The PDK used here is IHP SG13G2 with a modified .lib file: the timing, capacitance and power values were changed, while the .lef, .gds and wire RC files are unchanged. All results below are for the modified .lib, and differ from what the original PDK gives.

===== config.mk =====
export PLATFORM = ihp-sg13g2
export DESIGN_NAME = pc_fetch_ctrl_flat
export DESIGN_NICKNAME = d
export VERILOG_FILES = /design/src/rtl/pc_fetch_ctrl_pkg.sv /design/src/rtl/pc_fetch_ctrl_if.sv /design/src/rtl/pc_fetch_ctrl_if_id_reg.sv /design/src/rtl/pc_fetch_ctrl.sv /design/src/flat_wrapper.sv
export SDC_FILE = /design/constraint.sdc
export NUM_CORES = 1
export LEC_CHECK = 0
export BUFFER_PORTS_ARGS = -buffer_cell sg13g2_buf_1
export CORE_UTILIZATION = 35
export DETAILED_ROUTE_END_ITERATION = 6
export LIB_FILES = /design/modified/sg13g2_stdcell_typ_1p20V_25C.lib
export PLACE_DENSITY = 0.58
export SLEW_MARGIN = 25
export SYNTH_ARGS = -nofsm -noshare
export SYNTH_HDL_FRONTEND = slang
export SYNTH_HIERARCHICAL = 1
export SYNTH_SLANG_ARGS = --single-unit

===== constraint.sdc =====
create_clock -name clk -period 1.9 [get_ports clk]
set_input_delay 0.38 -clock clk [delete_from_list [all_inputs] [get_ports clk]]
set_output_delay 0.38 -clock clk [all_outputs]
set_load 0.03 [all_outputs]

===== src/rtl/pc_fetch_ctrl_pkg.sv =====
// Shared types and constants for the fetch-stage controller: FSM encoding,
// IF/ID latch contents and default reset/NOP words.
package pc_fetch_ctrl_pkg;

    typedef enum logic [1:0] {
        ST_RUN   = 2'b00,
        ST_FAULT = 2'b01
    } state_t;

    localparam logic [31:0] DEFAULT_RESET_PC = 32'h0000_0000;
    localparam logic [31:0] NOP_WORD         = 32'h0000_0000;

    typedef struct packed {
        logic [31:0] pc;
        logic [31:0] pc4;
        logic [31:0] instr;
        logic        valid;
    } if_id_t;

    function automatic logic is_word_aligned(input logic [31:0] addr);
        return addr[1:0] == 2'b00;
    endfunction

endpackage


===== src/rtl/pc_fetch_ctrl_if.sv =====
// Fetch-stage bus: hazard/redirect controls and imem/incrementer inputs in,
// fetch address and IF/ID latch contents out.
interface pc_fetch_ctrl_if;

    logic        stall;
    logic        redirect;
    logic [31:0] redirect_pc;
    logic [31:0] pc_plus4;
    logic [31:0] instr_in;
    logic [31:0] pc;
    logic [31:0] if_id_pc;
    logic [31:0] if_id_pc4;
    logic [31:0] if_id_instr;
    logic        if_id_valid;
    logic        misalign_exc;

    // The fetch controller itself.
    modport master (
        input  stall, redirect, redirect_pc, pc_plus4, instr_in,
        output pc, if_id_pc, if_id_pc4, if_id_instr, if_id_valid, misalign_exc
    );

    // Surrounding pipeline: hazard unit, branch unit, imem, incrementer, decode.
    modport slave (
        output stall, redirect, redirect_pc, pc_plus4, instr_in,
        input  pc, if_id_pc, if_id_pc4, if_id_instr, if_id_valid, misalign_exc
    );

endinterface


===== src/rtl/pc_fetch_ctrl_if_id_reg.sv =====
// IF/ID pipeline latch: loads a fetched instruction when enabled, or a bubble
// when squashed; bubble-load wins over enable.
module pc_fetch_ctrl_if_id_reg
    import pc_fetch_ctrl_pkg::*;
#(
    parameter logic [31:0] NOP_INSTR = NOP_WORD
) (
    input  logic   clk,
    input  logic   rst,
    input  logic   en,
    input  logic   bubble,
    input  if_id_t d,
    output if_id_t q
);

    localparam if_id_t BUBBLE = '{pc: '0, pc4: '0, instr: NOP_INSTR, valid: 1'b0};

    // NOTE: the whole latch is reset, not just valid, so downstream never sees X link addresses.
    always_ff @(posedge clk or posedge rst) begin
        if (rst) begin
            q <= BUBBLE;
        end else if (bubble) begin
            q <= BUBBLE;
        end else if (en) begin
            q <= d;
        end
    end

endmodule


===== src/rtl/pc_fetch_ctrl.sv =====
// Fetch-stage controller: holds the PC, picks redirect / hold / sequential next PC,
// and feeds the IF/ID latch; a misaligned redirect parks it in FAULT until reset.
module pc_fetch_ctrl
    import pc_fetch_ctrl_pkg::*;
#(
    parameter logic [31:0] RESET_PC  = DEFAULT_RESET_PC,
    parameter logic [31:0] NOP_INSTR = NOP_WORD
) (
    input  logic              clk,
    input  logic              rst,
    pc_fetch_ctrl_if.master   bus
);

    state_t      state_q, state_d;
    logic [31:0] pc_q, pc_d;
    logic        ifid_en;
    logic        ifid_bubble;
    if_id_t      ifid_d, ifid_q;

    // NOTE: state registers use non-blocking assignments so every flop samples pre-edge values.
    always_ff @(posedge clk or posedge rst) begin
        if (rst) begin
            state_q <= ST_RUN;
            pc_q    <= RESET_PC;
        end else begin
            state_q <= state_d;
            pc_q    <= pc_d;
        end
    end

    // NOTE: every output of this block gets a default first, so no path can infer a latch.
    always_comb begin
        state_d     = state_q;
        pc_d        = pc_q;
        ifid_en     = 1'b0;
        ifid_bubble = 1'b0;
        case (state_q)
            ST_RUN: begin
                if (bus.redirect) begin
                    ifid_bubble = 1'b1;
                    if (is_word_aligned(bus.redirect_pc)) begin
                        pc_d = bus.redirect_pc;
                    end else begin
                        state_d = ST_FAULT;
                    end
                end else if (!bus.stall) begin
                    pc_d    = bus.pc_plus4;
                    ifid_en = 1'b1;
                end
            end
            ST_FAULT: begin
                ifid_bubble = 1'b1;
            end
            default: begin
                state_d     = ST_FAULT;
                ifid_bubble = 1'b1;
            end
        endcase
    end

    assign ifid_d = '{pc: pc_q, pc4: bus.pc_plus4, instr: bus.instr_in, valid: 1'b1};

    pc_fetch_ctrl_if_id_reg #(
        .NOP_INSTR (NOP_INSTR)
    ) u_if_id_reg (
        .clk    (clk),
        .rst    (rst),
        .en     (ifid_en),
        .bubble (ifid_bubble),
        .d      (ifid_d),
        .q      (ifid_q)
    );

    assign bus.pc           = pc_q;
    assign bus.if_id_pc     = ifid_q.pc;
    assign bus.if_id_pc4    = ifid_q.pc4;
    assign bus.if_id_instr  = ifid_q.instr;
    assign bus.if_id_valid  = ifid_q.valid;
    // Only a misaligned redirect can reach FAULT, so the state itself is the sticky flag.
    assign bus.misalign_exc = (state_q == ST_FAULT);

endmodule


===== src/flat_wrapper.sv =====
// flat-port wrapper written by rule: the top's interface ports become plain ports
module pc_fetch_ctrl_flat import pc_fetch_ctrl_pkg::*;
#(
    parameter logic [31:0] RESET_PC  = DEFAULT_RESET_PC,
    parameter logic [31:0] NOP_INSTR = NOP_WORD
)
  (clk, rst, bus_stall, bus_redirect, bus_redirect_pc, bus_pc_plus4, bus_instr_in, bus_pc, bus_if_id_pc, bus_if_id_pc4, bus_if_id_instr, bus_if_id_valid, bus_misalign_exc);
  pc_fetch_ctrl_if bus_i ();
  input  logic clk;
  input  logic rst;
  input wire logic [$bits(bus_i.stall)-1:0] bus_stall;
  input wire logic [$bits(bus_i.redirect)-1:0] bus_redirect;
  input wire logic [$bits(bus_i.redirect_pc)-1:0] bus_redirect_pc;
  input wire logic [$bits(bus_i.pc_plus4)-1:0] bus_pc_plus4;
  input wire logic [$bits(bus_i.instr_in)-1:0] bus_instr_in;
  output wire logic [$bits(bus_i.pc)-1:0] bus_pc;
  output wire logic [$bits(bus_i.if_id_pc)-1:0] bus_if_id_pc;
  output wire logic [$bits(bus_i.if_id_pc4)-1:0] bus_if_id_pc4;
  output wire logic [$bits(bus_i.if_id_instr)-1:0] bus_if_id_instr;
  output wire logic [$bits(bus_i.if_id_valid)-1:0] bus_if_id_valid;
  output wire logic [$bits(bus_i.misalign_exc)-1:0] bus_misalign_exc;
  assign bus_i.stall = bus_stall;
  assign bus_i.redirect = bus_redirect;
  assign bus_i.redirect_pc = bus_redirect_pc;
  assign bus_i.pc_plus4 = bus_pc_plus4;
  assign bus_i.instr_in = bus_instr_in;
  assign bus_pc = bus_i.pc;
  assign bus_if_id_pc = bus_i.if_id_pc;
  assign bus_if_id_pc4 = bus_i.if_id_pc4;
  assign bus_if_id_instr = bus_i.if_id_instr;
  assign bus_if_id_valid = bus_i.if_id_valid;
  assign bus_misalign_exc = bus_i.misalign_exc;
  pc_fetch_ctrl #(.RESET_PC(RESET_PC), .NOP_INSTR(NOP_INSTR)) u_core (.clk(clk), .rst(rst), .bus(bus_i));
endmodule

===== ihp-sg13g2_excerpts/config.mk =====
# Excerpt of ihp-sg13g2/config.mk
# The design's config.mk overrides what is set with ?=.
export DONT_USE_CELLS += \
sg13g2_lgcp_1 \
sg13g2_sighold \
sg13g2_slgcp_1 \
sg13g2_dfrbp_2
export MIN_ROUTING_LAYER    ?= Metal2
export MAX_ROUTING_LAYER    ?= Metal5

===== ihp-sg13g2_excerpts/tech.lef =====
# Excerpt of ihp-sg13g2/lef/sg13g2_tech.lef
LAYER Metal2
  TYPE ROUTING ;
  DIRECTION VERTICAL ;
  PITCH 0.48 ;
  WIDTH 0.20 ;
END Metal2
LAYER Metal3
  TYPE ROUTING ;
  DIRECTION HORIZONTAL ;
  PITCH 0.42 ;
  WIDTH 0.20 ;
END Metal3
LAYER Metal4
  TYPE ROUTING ;
  DIRECTION VERTICAL ;
  PITCH 0.48 ;
  WIDTH 0.20 ;
END Metal4
LAYER Metal5
  TYPE ROUTING ;
  DIRECTION HORIZONTAL ;
  PITCH 0.42 ;
  WIDTH 0.20 ;
END Metal5
# Excerpt of ihp-sg13g2/lef/sg13g2_stdcell.lef
SITE CoreSite
  CLASS CORE ;
  SIZE 0.48 BY 3.78 ;
END CoreSite

===== ihp-sg13g2_excerpts/setRC.tcl =====
# Excerpt of ihp-sg13g2/setRC.tcl
# kohm/um and pF/um, for estimates until the routed wires are extracted.
set_layer_rc -layer Metal2 -resistance 2.53519E-03 -capacitance 1.69121E-04
set_layer_rc -layer Metal3 -resistance 1.54329E-03 -capacitance 1.82832E-04
set_layer_rc -layer Metal4 -resistance 6.31424E-04 -capacitance 1.66454E-04
set_layer_rc -layer Metal5 -resistance 6.84051E-04 -capacitance 8.57431E-05
set_wire_rc -signal -resistance 2.07259E-03 -capacitance 1.73072E-04
set_wire_rc -clock -resistance 2.48603E-03 -capacitance 1.44812E-04

===== ihp-sg13g2_excerpts/modified/cells.lib =====
/* modified .lib (not the original values) */
/* An excerpt, not the whole library; the values are the modified ones that the flow read. It holds,
   for a selection of cell families, the type with the most instances after synthesis of the first
   run. Some cells of the worst setup path after layout of the first run are included. Delay tables
   are given for some arcs of that path, cut to the rows and columns near its slews and loads.
   Further tables are examples, with their first few index points only. Other cells, attributes and
   tables are omitted. */
/* /design/modified/sg13g2_stdcell_typ_1p20V_25C.lib (modified) */
library (sg13g2_stdcell_typ_1p20V_25C) {
  delay_model : table_lookup;
  capacitive_load_unit (1,pf);
  leakage_power_unit : "1pW";
  time_unit : "1ns";
  voltage_unit : "1V";
  input_threshold_pct_fall : 50;
  input_threshold_pct_rise : 50;
  nom_voltage : 1.2;
  output_threshold_pct_fall : 50;
  output_threshold_pct_rise : 50;
  slew_lower_threshold_pct_fall : 20;
  slew_lower_threshold_pct_rise : 20;
  slew_upper_threshold_pct_fall : 80;
  slew_upper_threshold_pct_rise : 80;
  power_lut_template (POWER_7x7ds1) {
    variable_1 : input_transition_time;
    variable_2 : total_output_net_capacitance;
  }
  lu_table_template (TIMING_DELAY_7x7ds1) {
    variable_1 : input_net_transition;
    variable_2 : total_output_net_capacitance;
  }
  power_lut_template (passive_POWER_7x1ds1) {
    variable_1 : input_transition_time;
  }
  cell (sg13g2_a21oi_1) {
    area : 9.072;
    pin (Y) {
      direction : "output";
      function : "!((A1*A2)+B1)";
      max_capacitance : 0.3;
      timing () {
        related_pin : "A2";
        timing_sense : negative_unate;
        timing_type : combinational;
        cell_fall (TIMING_DELAY_7x7ds1) {
          index_1 ("0.0186, 0.0966");
          index_2 ("0.001, 0.0234, 0.039");
          values ( \
            "0.0406656, 0.128566, 0.188095", \
            "0.0674484, 0.163292, 0.223315" \
          );
        }
      }
    }
    pin (A1) {
      direction : "input";
      capacitance : 0.00201933;
    }
    pin (A2) {
      direction : "input";
      capacitance : 0.00204316;
    }
    pin (B1) {
      direction : "input";
      capacitance : 0.00192845;
    }
  }
  cell (sg13g2_a21oi_2) {
    area : 14.5152;
    cell_leakage_power : 173.999;
    pin (Y) {
      direction : "output";
      function : "!((A1*A2)+B1)";
      max_capacitance : 0.6;
      internal_power () {
        related_pin : "B1";
        rise_power (POWER_7x7ds1) {
          index_1 ("0.0186, 0.0966");
          index_2 ("0.001, 0.0468, 0.078");
          values ( \
            "0.0042719, 0.00525467, 0.00517457", \
            "0.00425869, 0.00482959, 0.00477868" \
          );
        }
      }
    }
    pin (A1) {
      direction : "input";
      capacitance : 0.00389474;
    }
    pin (A2) {
      direction : "input";
      capacitance : 0.00407379;
    }
    pin (B1) {
      direction : "input";
      capacitance : 0.00377887;
    }
  }
  cell (sg13g2_buf_1) {
    area : 7.2576;
    pin (X) {
      direction : "output";
      function : "A";
      max_capacitance : 0.3;
      timing () {
        related_pin : "A";
        timing_sense : positive_unate;
        timing_type : combinational;
        cell_rise (TIMING_DELAY_7x7ds1) {
          index_1 ("0.0186, 0.0966, 0.174");
          index_2 ("0.001, 0.0234, 0.039, 0.0648");
          values ( \
            "0.0432398, 0.100324, 0.138235, 0.200813", \
            "0.0721876, 0.129828, 0.167801, 0.23028", \
            "0.0902956, 0.148578, 0.186478, 0.249063" \
          );
        }
      }
    }
    pin (A) {
      direction : "input";
      capacitance : 0.00183335;
    }
  }
  cell (sg13g2_buf_16) {
    area : 45.36;
    cell_leakage_power : 955.919;
    pin (X) {
      direction : "output";
      function : "A";
      max_capacitance : 4.8;
    }
    pin (A) {
      direction : "input";
      capacitance : 0.0138104;
    }
  }
  cell (sg13g2_buf_2) {
    area : 9.072;
    pin (X) {
      direction : "output";
      function : "A";
      max_capacitance : 0.6;
      timing () {
        related_pin : "A";
        timing_sense : positive_unate;
        timing_type : combinational;
        cell_rise (TIMING_DELAY_7x7ds1) {
          index_1 ("0.0966, 0.174, 0.3294");
          index_2 ("0.001, 0.0468");
          values ( \
            "0.0813523, 0.143309", \
            "0.102428, 0.165673", \
            "0.132929, 0.199854" \
          );
        }
      }
    }
    pin (A) {
      direction : "input";
      capacitance : 0.0021216;
    }
  }
  cell (sg13g2_dfrbpq_1) {
    area : 48.9888;
    cell_leakage_power : 331.835;
    pin (Q) {
      direction : "output";
      function : "IQ";
      max_capacitance : 0.3;
      timing () {
        related_pin : "CLK";
        timing_sense : non_unate;
        timing_type : rising_edge;
        cell_fall (TIMING_DELAY_7x7ds1) {
          index_1 ("0.0186, 0.0966");
          index_2 ("0.0234, 0.039, 0.0648");
          values ( \
            "0.280218, 0.3266, 0.403151", \
            "0.330783, 0.377348, 0.453859" \
          );
        }
      }
    }
    pin (CLK) {
      direction : "input";
      capacitance : 0.00180029;
      internal_power () {
        rise_power (passive_POWER_7x1ds1) {
          index_1 ("0.0186, 0.0966");
          values ( \
            "0.00883744, 0.0085284" \
          );
        }
      }
    }
    pin (D) {
      direction : "input";
      capacitance : 0.000922753;
    }
    pin (RESET_B) {
      direction : "input";
      capacitance : 0.00330633;
    }
    ff (IQ,IQN) {
      clear : "RESET_B'";
      clocked_on : "CLK";
      next_state : "D";
    }
  }
  cell (sg13g2_inv_1) {
    area : 5.4432;
    cell_leakage_power : 47.2524;
    pin (Y) {
      direction : "output";
      function : "!(A)";
      max_capacitance : 0.3;
      timing () {
        related_pin : "A";
        timing_sense : negative_unate;
        timing_type : combinational;
        cell_rise (TIMING_DELAY_7x7ds1) {
          index_1 ("0.0186, 0.0966, 0.174");
          index_2 ("0.001, 0.0234, 0.039");
          values ( \
            "0.0197421, 0.081501, 0.123012", \
            "0.0382401, 0.122284, 0.165448", \
            "0.0474809, 0.154589, 0.202788" \
          );
        }
      }
    }
    pin (A) {
      direction : "input";
      capacitance : 0.00278143;
    }
  }
  cell (sg13g2_mux2_1) {
    area : 18.144;
    cell_leakage_power : 226.632;
    pin (X) {
      direction : "output";
      function : "(!S*A0)+(S*A1)";
      max_capacitance : 0.3;
      timing () {
        related_pin : "A0";
        timing_sense : positive_unate;
        timing_type : combinational;
        cell_rise (TIMING_DELAY_7x7ds1) {
          index_1 ("0.0186, 0.0966, 0.174");
          index_2 ("0.001, 0.0234, 0.039");
          values ( \
            "0.0692086, 0.131073, 0.169959", \
            "0.100319, 0.162475, 0.201445", \
            "0.121489, 0.184428, 0.223523" \
          );
        }
      }
      internal_power () {
        related_pin : "S";
        rise_power (POWER_7x7ds1) {
          index_1 ("0.0186, 0.0966");
          index_2 ("0.001, 0.0234, 0.039");
          values ( \
            "0.00689835, 0.0071876, 0.0072085", \
            "0.00682893, 0.00710351, 0.0071479" \
          );
        }
      }
    }
    pin (A0) {
      direction : "input";
      capacitance : 0.00272494;
    }
    pin (A1) {
      direction : "input";
      capacitance : 0.00282692;
    }
    pin (S) {
      direction : "input";
      capacitance : 0.0049493;
    }
  }
  cell (sg13g2_nand2b_1) {
    area : 9.072;
    cell_leakage_power : 123.473;
    pin (Y) {
      direction : "output";
      function : "!(!A_N*B)";
      max_capacitance : 0.3;
      timing () {
        related_pin : "A_N";
        timing_sense : positive_unate;
        timing_type : combinational;
        cell_rise (TIMING_DELAY_7x7ds1) {
          index_1 ("0.0186, 0.0966");
          index_2 ("0.001, 0.0234");
          values ( \
            "0.0677169, 0.152832", \
            "0.111073, 0.196931" \
          );
        }
      }
    }
    pin (A_N) {
      direction : "input";
      capacitance : 0.00217491;
    }
    pin (B) {
      direction : "input";
      capacitance : 0.00293461;
    }
  }
  cell (sg13g2_nor3_2) {
    area : 16.3296;
    pin (Y) {
      direction : "output";
      function : "!(A+B+C)";
      max_capacitance : 0.6;
      timing () {
        related_pin : "B";
        timing_sense : negative_unate;
        timing_type : combinational;
        cell_rise (TIMING_DELAY_7x7ds1) {
          index_1 ("0.0966, 0.174");
          index_2 ("0.001, 0.0468");
          values ( \
            "0.0803192, 0.268639", \
            "0.0934245, 0.292208" \
          );
        }
      }
    }
    pin (A) {
      direction : "input";
      capacitance : 0.00489574;
    }
    pin (B) {
      direction : "input";
      capacitance : 0.00488903;
    }
    pin (C) {
      direction : "input";
      capacitance : 0.00473607;
    }
  }
  cell (sg13g2_nor4_1) {
    area : 10.8864;
    cell_leakage_power : 63.8476;
    pin (Y) {
      direction : "output";
      function : "!(A+B+C+D)";
      max_capacitance : 0.3;
    }
    pin (A) {
      direction : "input";
      capacitance : 0.00253874;
    }
    pin (B) {
      direction : "input";
      capacitance : 0.00255255;
    }
    pin (C) {
      direction : "input";
      capacitance : 0.00252648;
    }
    pin (D) {
      direction : "input";
      capacitance : 0.0024077;
    }
  }
  cell (sg13g2_o21ai_1) {
    area : 9.072;
    cell_leakage_power : 75.984;
    pin (Y) {
      direction : "output";
      function : "!((A1+A2)*B1)";
      max_capacitance : 0.3;
      timing () {
        related_pin : "A1";
        timing_sense : negative_unate;
        timing_type : combinational;
        cell_rise (TIMING_DELAY_7x7ds1) {
          index_1 ("0.0186, 0.0966");
          index_2 ("0.001, 0.0234");
          values ( \
            "0.0661731, 0.221391", \
            "0.0943948, 0.253472" \
          );
        }
      }
    }
    pin (A1) {
      direction : "input";
      capacitance : 0.00256238;
    }
    pin (A2) {
      direction : "input";
      capacitance : 0.00253886;
    }
    pin (B1) {
      direction : "input";
      capacitance : 0.00243932;
    }
  }
  cell (sg13g2_or2_1) {
    area : 9.072;
    cell_leakage_power : 60.8944;
    pin (X) {
      direction : "output";
      function : "(A+B)";
      max_capacitance : 0.3;
      timing () {
        related_pin : "A";
        timing_sense : positive_unate;
        timing_type : combinational;
        cell_rise (TIMING_DELAY_7x7ds1) {
          index_1 ("0.0186, 0.0966, 0.174");
          index_2 ("0.001, 0.0234, 0.039");
          values ( \
            "0.0580577, 0.126011, 0.170747", \
            "0.0963363, 0.164829, 0.209619", \
            "0.121022, 0.19041, 0.235158" \
          );
        }
      }
    }
    pin (A) {
      direction : "input";
      capacitance : 0.00207375;
    }
    pin (B) {
      direction : "input";
      capacitance : 0.00192958;
    }
  }
  cell (sg13g2_tiehi) {
    area : 7.2576;
    cell_leakage_power : 61.5501;
    pin (L_HI) {
      direction : "output";
      function : "1";
    }
  }
}

(results with the modified .lib)
=== Use of the excerpt's cells after synthesis of the first run ===
{| class="wikitable"
|+ Cells by type
! cell type !! number !! total area (um^2)
|-
| dfrbpq_1 || 130 || 6368.5
|-
| nand2b_1 || 98 || 889.1
|-
| a21oi_2 || 71 || 1030.6
|-
| mux2_1 || 60 || 1088.6
|-
| a21oi_1 || 27 || 244.9
|-
| buf_16 || 12 || 544.3
|-
| buf_2 || 10 || 90.7
|-
| buf_1 || 7 || 50.8
|-
| inv_1 || 4 || 21.8
|-
| nor4_1 || 2 || 21.8
|-
| nor3_2 || 1 || 16.3
|-
| o21ai_1 || 1 || 9.1
|-
| or2_1 || 1 || 9.1
|-
| tiehi || 1 || 7.3
|-
| other types (6) || 113 || 968.9
|-
| total || 538 || 11361.8
|}

=== Worst setup path after layout of the first run, arc by arc ===
With extracted wires. A load is pins plus wire; the timer also models wire resistance, so a delay can differ from the table's value at that load.

* Path kind: reg-to-reg
* Clock arrival at the launching flip-flop: 0.2898 ns

{| class="wikitable"
|+ Arc by arc
! cell type !! arc !! edge in and out !! wire delay to the input (ns) !! input slew (ns) !! load (pF) !! arc delay (ns)
|-
| dfrbpq_1 || CLK to Q || rise to fall || 0.0000 || 0.0180 || 0.0372 || 0.3204
|-
| nor3_2 || B to Y || fall to rise || 0.0005 || 0.1597 || 0.0388 || 0.2528
|-
| buf_2 || A to X || rise to rise || 0.0002 || 0.2473 || 0.0385 || 0.1697
|-
| buf_1 || A to X || rise to rise || 0.0006 || 0.0797 || 0.0360 || 0.1535
|-
| buf_1 || A to X || rise to rise || 0.0009 || 0.1324 || 0.0232 || 0.1378
|-
| nand2b_1 || A_N to Y || rise to rise || 0.0005 || 0.0884 || 0.0032 || 0.1151
|-
| a21oi_1 || A2 to Y || rise to fall || 0.0000 || 0.0433 || 0.0030 || 0.0574
|}

* Arrival time: 1.4991 ns
* Data required time: 2.0237 ns
* Path slack: 0.5246 ns

(results with the modified .lib)
==> metrics.md, run 1 <==
| Metric | Value |
|---|---|
| Initial antenna violation count | 0 |
| Routed vias | 4,736 |
| Post-synth top area cell | dfrbpq_1 |
| Failing checks | max-fanout violations |
| Clock Sink Count | 130 |
| Antenna violation net count after detailed routing | 0 |
| Setup CP Type | flip-flop to flip-flop |
| Max Cap Violations | 0 |
| Final GP Congestion | 0.5954 |
| Clock slew at reported path FFs | 20 ps |
| Final Max Tran Viols | 0 |
| Net Count, Synth | 638 |
| Hold Crit Start | bus_instr_in[27] |
| Arr. time, crit path | 1500 ps |
| Max Freq | 727.0 MHz |
| Wire per inst | 29.95 um |
| Post-synthesis cell type count | 20 |
| CP endpoint kind | flip-flop |
| Worst min path class | primary input to flip-flop |
| Core area | 31,890 um^2 |
| Final setup skew | 11.45 ps |
| DRT Pass-1 Iters | 4 |
| Post-Syn Area | 11,360 um^2 |
| Largest cells by area after synthesis | dfrbpq_1 56%, mux2_1 9.6%, a21oi_2 9.1%, nand2b_1 7.8%, nand2_1 6.2% |
| Routed WL | 25.76 mm |
| Crit Path Max Fanout | 8 |
| Synth warn | 5 |
| Post-layout min period | 1375 ps |
| # fillers | 1,877 |
| Total GRT Usage | 0.07386 |
| H-tree Lvls | 5 |
| Worst EP required | 2020 ps |
| Clk Latency, worst-skew pair | 290 ps |
| Final nets | 960 |
| Outcome | finished with violations |
| Num rows | 47 |
| Starting Density | 0.3562 |
| Port bufs | 229 |
| Compound-Gate Fraction of Synth Area | 0.1153 |
| Vias in the first global route | 5,400 |
| RSZ-0062 raised after global routing | false |
| Share of cells above drive strength 1 | 0.1512 |
| First-pass GRT wire length | 38.23 mm |
| Yosys reg bits | 130 |
| CTS resizes | 0 |
| DIE AREA | 46,300 um^2 |
| Crit share post-route | 0.7239 |
| Crit. Startpoint | u_core/state_q[0] |
| Max VDD drop | 5073 uV |
| Final setup vio count | 0 |
| Flop2flop setup slack | 520 ps |
| Critical Path Source Type | flip-flop |
| Relative slew slack | 0.9014 |
| Number of buffers created by CTS | 49 |
| Ant diodes | 0 |
| CTS tree | built |
| Synth top area share | 0.5605 |
| Xor/xnor share of the synthesized area | 0 |
| Count leader, synth | dfrbpq_1 |
| Hold Violations, Final | 0 |
| Overflow after GRT | 0 |
| Final HPWL DP | 20.48 mm |
| Syn-to-layout area delta | 25.45% |
| Total setup buffers inserted after CTS | 0 |
| Top cells by count, synth | 130 x dfrbpq_1, 98 x nand2b_1, 97 x nand2_1, 71 x a21oi_2, 60 x mux2_1 |
| TNS Setup | 0 ps |
| # Taps | 0 |
| FF-to-FF Start | u_core/state_q[0] |
| Synth Flop Type | dfrbpq_1 |
| Worst Tran Pin Value | 247.3 ps |
| DR vias/cell | 5.507 |
| Main combinational cell family by area after synthesis | simple AND/OR/NAND/NOR gates |
| Mean Syn Cell Area | 21.12 um^2 |
| Clock Path Buffers | 3 |
| Power Dens Cells | 422.9 nW/um^2 |
| Post-synthesis sequential area ratio | 0.5605 |
| Die width | 215.2 um |
| Max-fanout violation count | 1 |
| Root Driver | buf_8 |
| IO Pins | 230 |
| Hold buffers post-CTS | 0 |
| DR iter-0 viols | 165 |
| Simple-gate portion of the synthesized area | 0.1461 |
| Final Core Density | 0.4469 |
| DR DRC count | 0 |
| Static Leak | 1196 nW |
| Post-synthesis mux area share | 0.09582 |
| Largest net degree at the start of global routing | 17 |
| Post-Syn Instances | 538 |
| Die extent in y | 215.2 um |
## final cells by class
class                   count  area [um^2]  share of cell area
flip-flops and latches    130         6369              0.4468
multi-input cells         362         4059              0.2848
repair buffers            312         2279              0.1599
clock buffers              51         1519              0.1065
inverters                   4        21.77            0.001527
tie cells                   1        7.258           0.0005092
## kinds of logic after synthesis
| group | Yosys count |
|---|---|
| simple gates | 201 |
| flops | 130 |
| compound gates | 101 |
| mux | 60 |
| buf+inv | 45 |
| other cells | 1 |
## metal layers
layer / vias to the layer above / routed length [um] / GRT usage
Metal1: 2532 / - / -
Metal4: 0 / 87 / 0
Metal5: - / 0 / 0
Metal2: 2184 / 12410 / 0.1604
Metal3: 20 / 13260 / 0.1365
## sequential cells by signal, summed over array words and instances, names as in the netlist
register and flops:
u_core/state_q 1, u_core/u_if_id_reg/q 97, u_core/bus.pc 32
## worst paths after layout
check | to | cells past startpoint
max in group asynchronous | u_core/u_if_id_reg/q[6] | 5
min in group asynchronous | u_core/state_q[0] | 2
hold reg to reg | u_core/u_if_id_reg/q[22] | 2
setup reg to reg | u_core/u_if_id_reg/q[45] | 6
hold / removal | u_core/u_if_id_reg/q[28] | 3
setup / recovery | u_core/u_if_id_reg/q[45] | 6
## critical path, stage by stage (launching register included)
cell and delay (ps):
dfrbpq_1 320, nor3_2 250, buf_2 170, buf_1 150
buf_1 140, nand2b_1 120, a21oi_1 60
## cell usage in the layout, fill, tap and decap left out
cell type / instances
buf_1: 306
dfrbpq_1: 130
nand2b_1: 98
nand2_1: 97
a21oi_2: 71
mux2_1: 60
buf_8: 33
a21oi_1: 27
buf_16: 16
buf_2: 8
inv_1: 4
nor4_1: 2
a21o_1: 2
nor2_2: 1
nor2b_1: 1
nor3_2: 1
or2_1: 1
o21ai_1: 1
tiehi: 1
## per-stage QoR
step                      std cells  area [um^2]  worst slack [ps]  total power, mW  hold slack [ps]
final                           860        14250             524.6            6.028            256.7
after global routing            860        14250             290.5            6.270            198.8
after CTS                       860        14250             460.7            6.084            240.2
after detailed placement        809        12740             275.7            3.541            365.8
after global placement          809        12740             318.4            3.542            363.2
after floorplan                 538        11360             112.0            3.374            474.1
## power breakdown
group / internal [mW] / switching, mW / total, mW
clock network: 1.69 / 0.818 / 2.51
logic: 0.116 / 0.236 / 0.352
registers: 3.09 / 0.0682 / 3.16
total: 4.90 / 1.12 / 6.03
(Power assumes the default switching activity.)
==> run 2: changes to the inputs <==
==> constraint.sdc (replaced) <==
create_clock -name clk -period 1.36 [get_ports clk]
set_input_delay 0.272 -clock clk [delete_from_list [all_inputs] [get_ports clk]]
set_output_delay 0.272 -clock clk [all_outputs]
set_load 0.03 [all_outputs]
(results with the modified .lib)
==> metrics.md, run 2 (synthesis results as in run 1) <==
| Metric | Value |
|---|---|
| Crit Path Max Fanout | 7 (-1) |
| Clock slew at reported path FFs | 20 ps (about the same) |
| Fin Hold WS | 148.5 ps (-108.2 ps) |
| Die width | 215.2 um (unchanged) |
| Final nets | 973 (+1.4%) |
| Total setup buffers inserted after CTS | 0 (unchanged) |
| Metal4 WL post-DR | 134 um (+54%) |
| Initial antenna violation count | 0 (unchanged) |
| Final Max Tran Viols | 0 (unchanged) |
| IO Pins | 230 (unchanged) |
| Core area | 31,890 um^2 (unchanged) |
| Outcome | finished with violations |
| Wire per inst | 29.81 um (-0.48%) |
| Num rows | 47 (unchanged) |
| Arr. time, crit path | 1270 ps (-230 ps) |
| Critical Path Source Type | flip-flop |
| Final HPWL DP | 20.87 mm (+1.9%) |
| Max Cap Violations | 0 (unchanged) |
| H-tree Lvls | 5 (unchanged) |
| Starting Density | 0.3562 (unchanged) |
| CP endpoint kind | flip-flop |
| Max VDD drop | 6127 uV (+21%) |
| CTS tree | built |
| Hold buffers post-CTS | 0 (unchanged) |
| Worst min path class | primary input to flip-flop |
| Clock Sink Count | 130 (unchanged) |
| Relative slew slack | 0.9163 (+0.01491) |
| Overflow after GRT | 0 (unchanged) |
| Final GP Congestion | 0.6107 (+2.6%) |
| Power Dens Cells | 586.0 nW/um^2 (+39%) |
| Share of cells above drive strength 1 | 0.1581 (+0.006913) |
| Max Freq | 869.8 MHz (+20%) |
| DR vias/cell | 5.424 (-1.5%) |
| DR DRC count | 0 (unchanged) |
| DR iter-0 viols | 141 (-15%) |
| Hold Violations, Final | 0 (unchanged) |
| Final instance area | 14,360 um^2 (+0.76%) |
| Worst Tran Pin Value | 209.9 ps (-37.39 ps) |
| RSZ-0062 raised after global routing | false |
| Clk Latency, worst-skew pair | 300 ps (about the same) |
| Clock Path Buffers | 3 (unchanged) |
| TNS Setup | 0 ps (unchanged) |
| Post-layout min period | 1150 ps (-225.8 ps) |
| Worst path slowest cell | dfrbpq_1 |
| First-pass GRT wire length | 38.66 mm (+1.1%) |
| Worst EP required | 1480 ps (-540 ps) |
| Static Leak | 1179 nW (-1.4%) |
| Number of buffers created by CTS | 49 (unchanged) |
| Final setup vio count | 0 (unchanged) |
| Metal2 Routed Length | 12.50 mm (+0.73%) |
| Ant diodes | 0 (unchanged) |
| Port bufs | 229 (unchanged) |
| Root Driver | buf_8 |
| Commonest non-fill, non-tap cell in the layout | buf_1 |
| DIE AREA | 46,300 um^2 (unchanged) |
| Syn-to-layout area delta | 26.41% |
| Final Core Density | 0.4503 (+0.003414) |
| Largest net degree at the start of global routing | 17 (unchanged) |
| Failing checks | max-fanout violations |
| Antenna violation net count after detailed routing | 0 (unchanged) |
| Buf+Inv Stages, Crit Path | 3 (unchanged) |
| Setup CP Type | flip-flop to flip-flop |
| CTS resizes | 0 (unchanged) |
| Most frequent cells in the layout | 312 x buf_1, 130 x dfrbpq_1, 98 x nand2b_1 |
| Crit-path cells | nor3_2, buf_2, buf_1, buf_1, nand2_1, a21oi_1 |
| Crit share post-route | 0.8454 (+0.1214) |
| Routed WL | 26.02 mm (+1.0%) |
| Max reg flops | 97 (unchanged) |
| Critical path's most frequent cell | buf_1 |
| Vias in the first global route | 5,433 (+0.61%) |
| DRT Pass-1 Iters | 4 (unchanged) |
| Die extent in y | 215.2 um (unchanged) |
| # fillers | 1,929 (+2.8%) |
| Largest Register | u_core/u_if_id_reg/q |
| Max incr delay on CP | 270 ps (-50 ps) |
| Routed vias | 4,735 (-0.021%) |
| Max-fanout violation count | 1 (unchanged) |
| DR WL Metal3 | 13.39 mm (+0.96%) |
| Placed Area | 12,840 um^2 (+0.85%) |
| Final setup skew | 14.82 ps (+3.374 ps) |
| Total GRT Usage | 0.07477 (+0.0009064) |
| # Taps | 0 (unchanged) |
| Crit-path leading delay family | buffers and inverters |
## run 2: cell types whose count changed in the layout (fill, tap and decap cells not counted), sizes merged
cell	change
buf	+13
## run 2: tightest hold or removal path, stage by stage
cell and delay, ps:
buf_1 40, nand2_1 40, a21oi_1 40
## run 2: cell type report
cell class / count / area (um^2) / share of cell area
inverter: 4 / 23.59 / 0.001642
multi-input combinational: 362 / 4059 / 0.2826
timing repair buffer: 325 / 2386 / 0.1661
tie: 1 / 7.258 / 0.0005053
clock buffer: 51 / 1519 / 0.1057
sequential: 130 / 6369 / 0.4434
## run 2: worst paths after layout
path                                           from                        to  slack, ps  cells after the start
max                               u_core/state_q[0]  u_core/u_if_id_reg/q[41]        210                      6
min                                bus_instr_in[30]  u_core/u_if_id_reg/q[31]        150                      3
max reg2reg                       u_core/state_q[0]  u_core/u_if_id_reg/q[41]        210                      6
min reg2reg                u_core/u_if_id_reg/q[35]  u_core/u_if_id_reg/q[35]        370                      2
max in group asynchronous                       rst  u_core/u_if_id_reg/q[59]        720                      4
min in group asynchronous                       rst  u_core/u_if_id_reg/q[40]        370                      3
## run 2: through the flow
stage,instances,setup slack [ps],power (mW)
after floorplan,538,257.6,4.710
after global placement,822,86.32,4.946
after detailed placement,822,76.87,4.947
after CTS,873,201.3,8.500
after global routing,873,107.6,8.746
final,873,210.3,8.416
## run 2: power by group
| group | internal (mW) | total (mW) | switching (mW) |
|---|---|---|---|
| Clock | 2.37 | 3.51 | 1.14 |
| Combinational | 0.163 | 0.494 | 0.332 |
| Sequential | 4.32 | 4.41 | 0.0880 |
| Total | 6.85 | 8.42 | 1.56 |
## run 2: routing by layer
| metal | up-vias | global-route usage | part of all wire |
|---|---|---|---|
| Metal2 | 2151 | 0.1630 | 0.48 |
| Metal4 | 0 | 0 | 0.0051 |
| Metal5 | - | 0 | 0 |
| Metal3 | 24 | 0.1377 | 0.51 |
| Metal1 | 2560 | - | - |
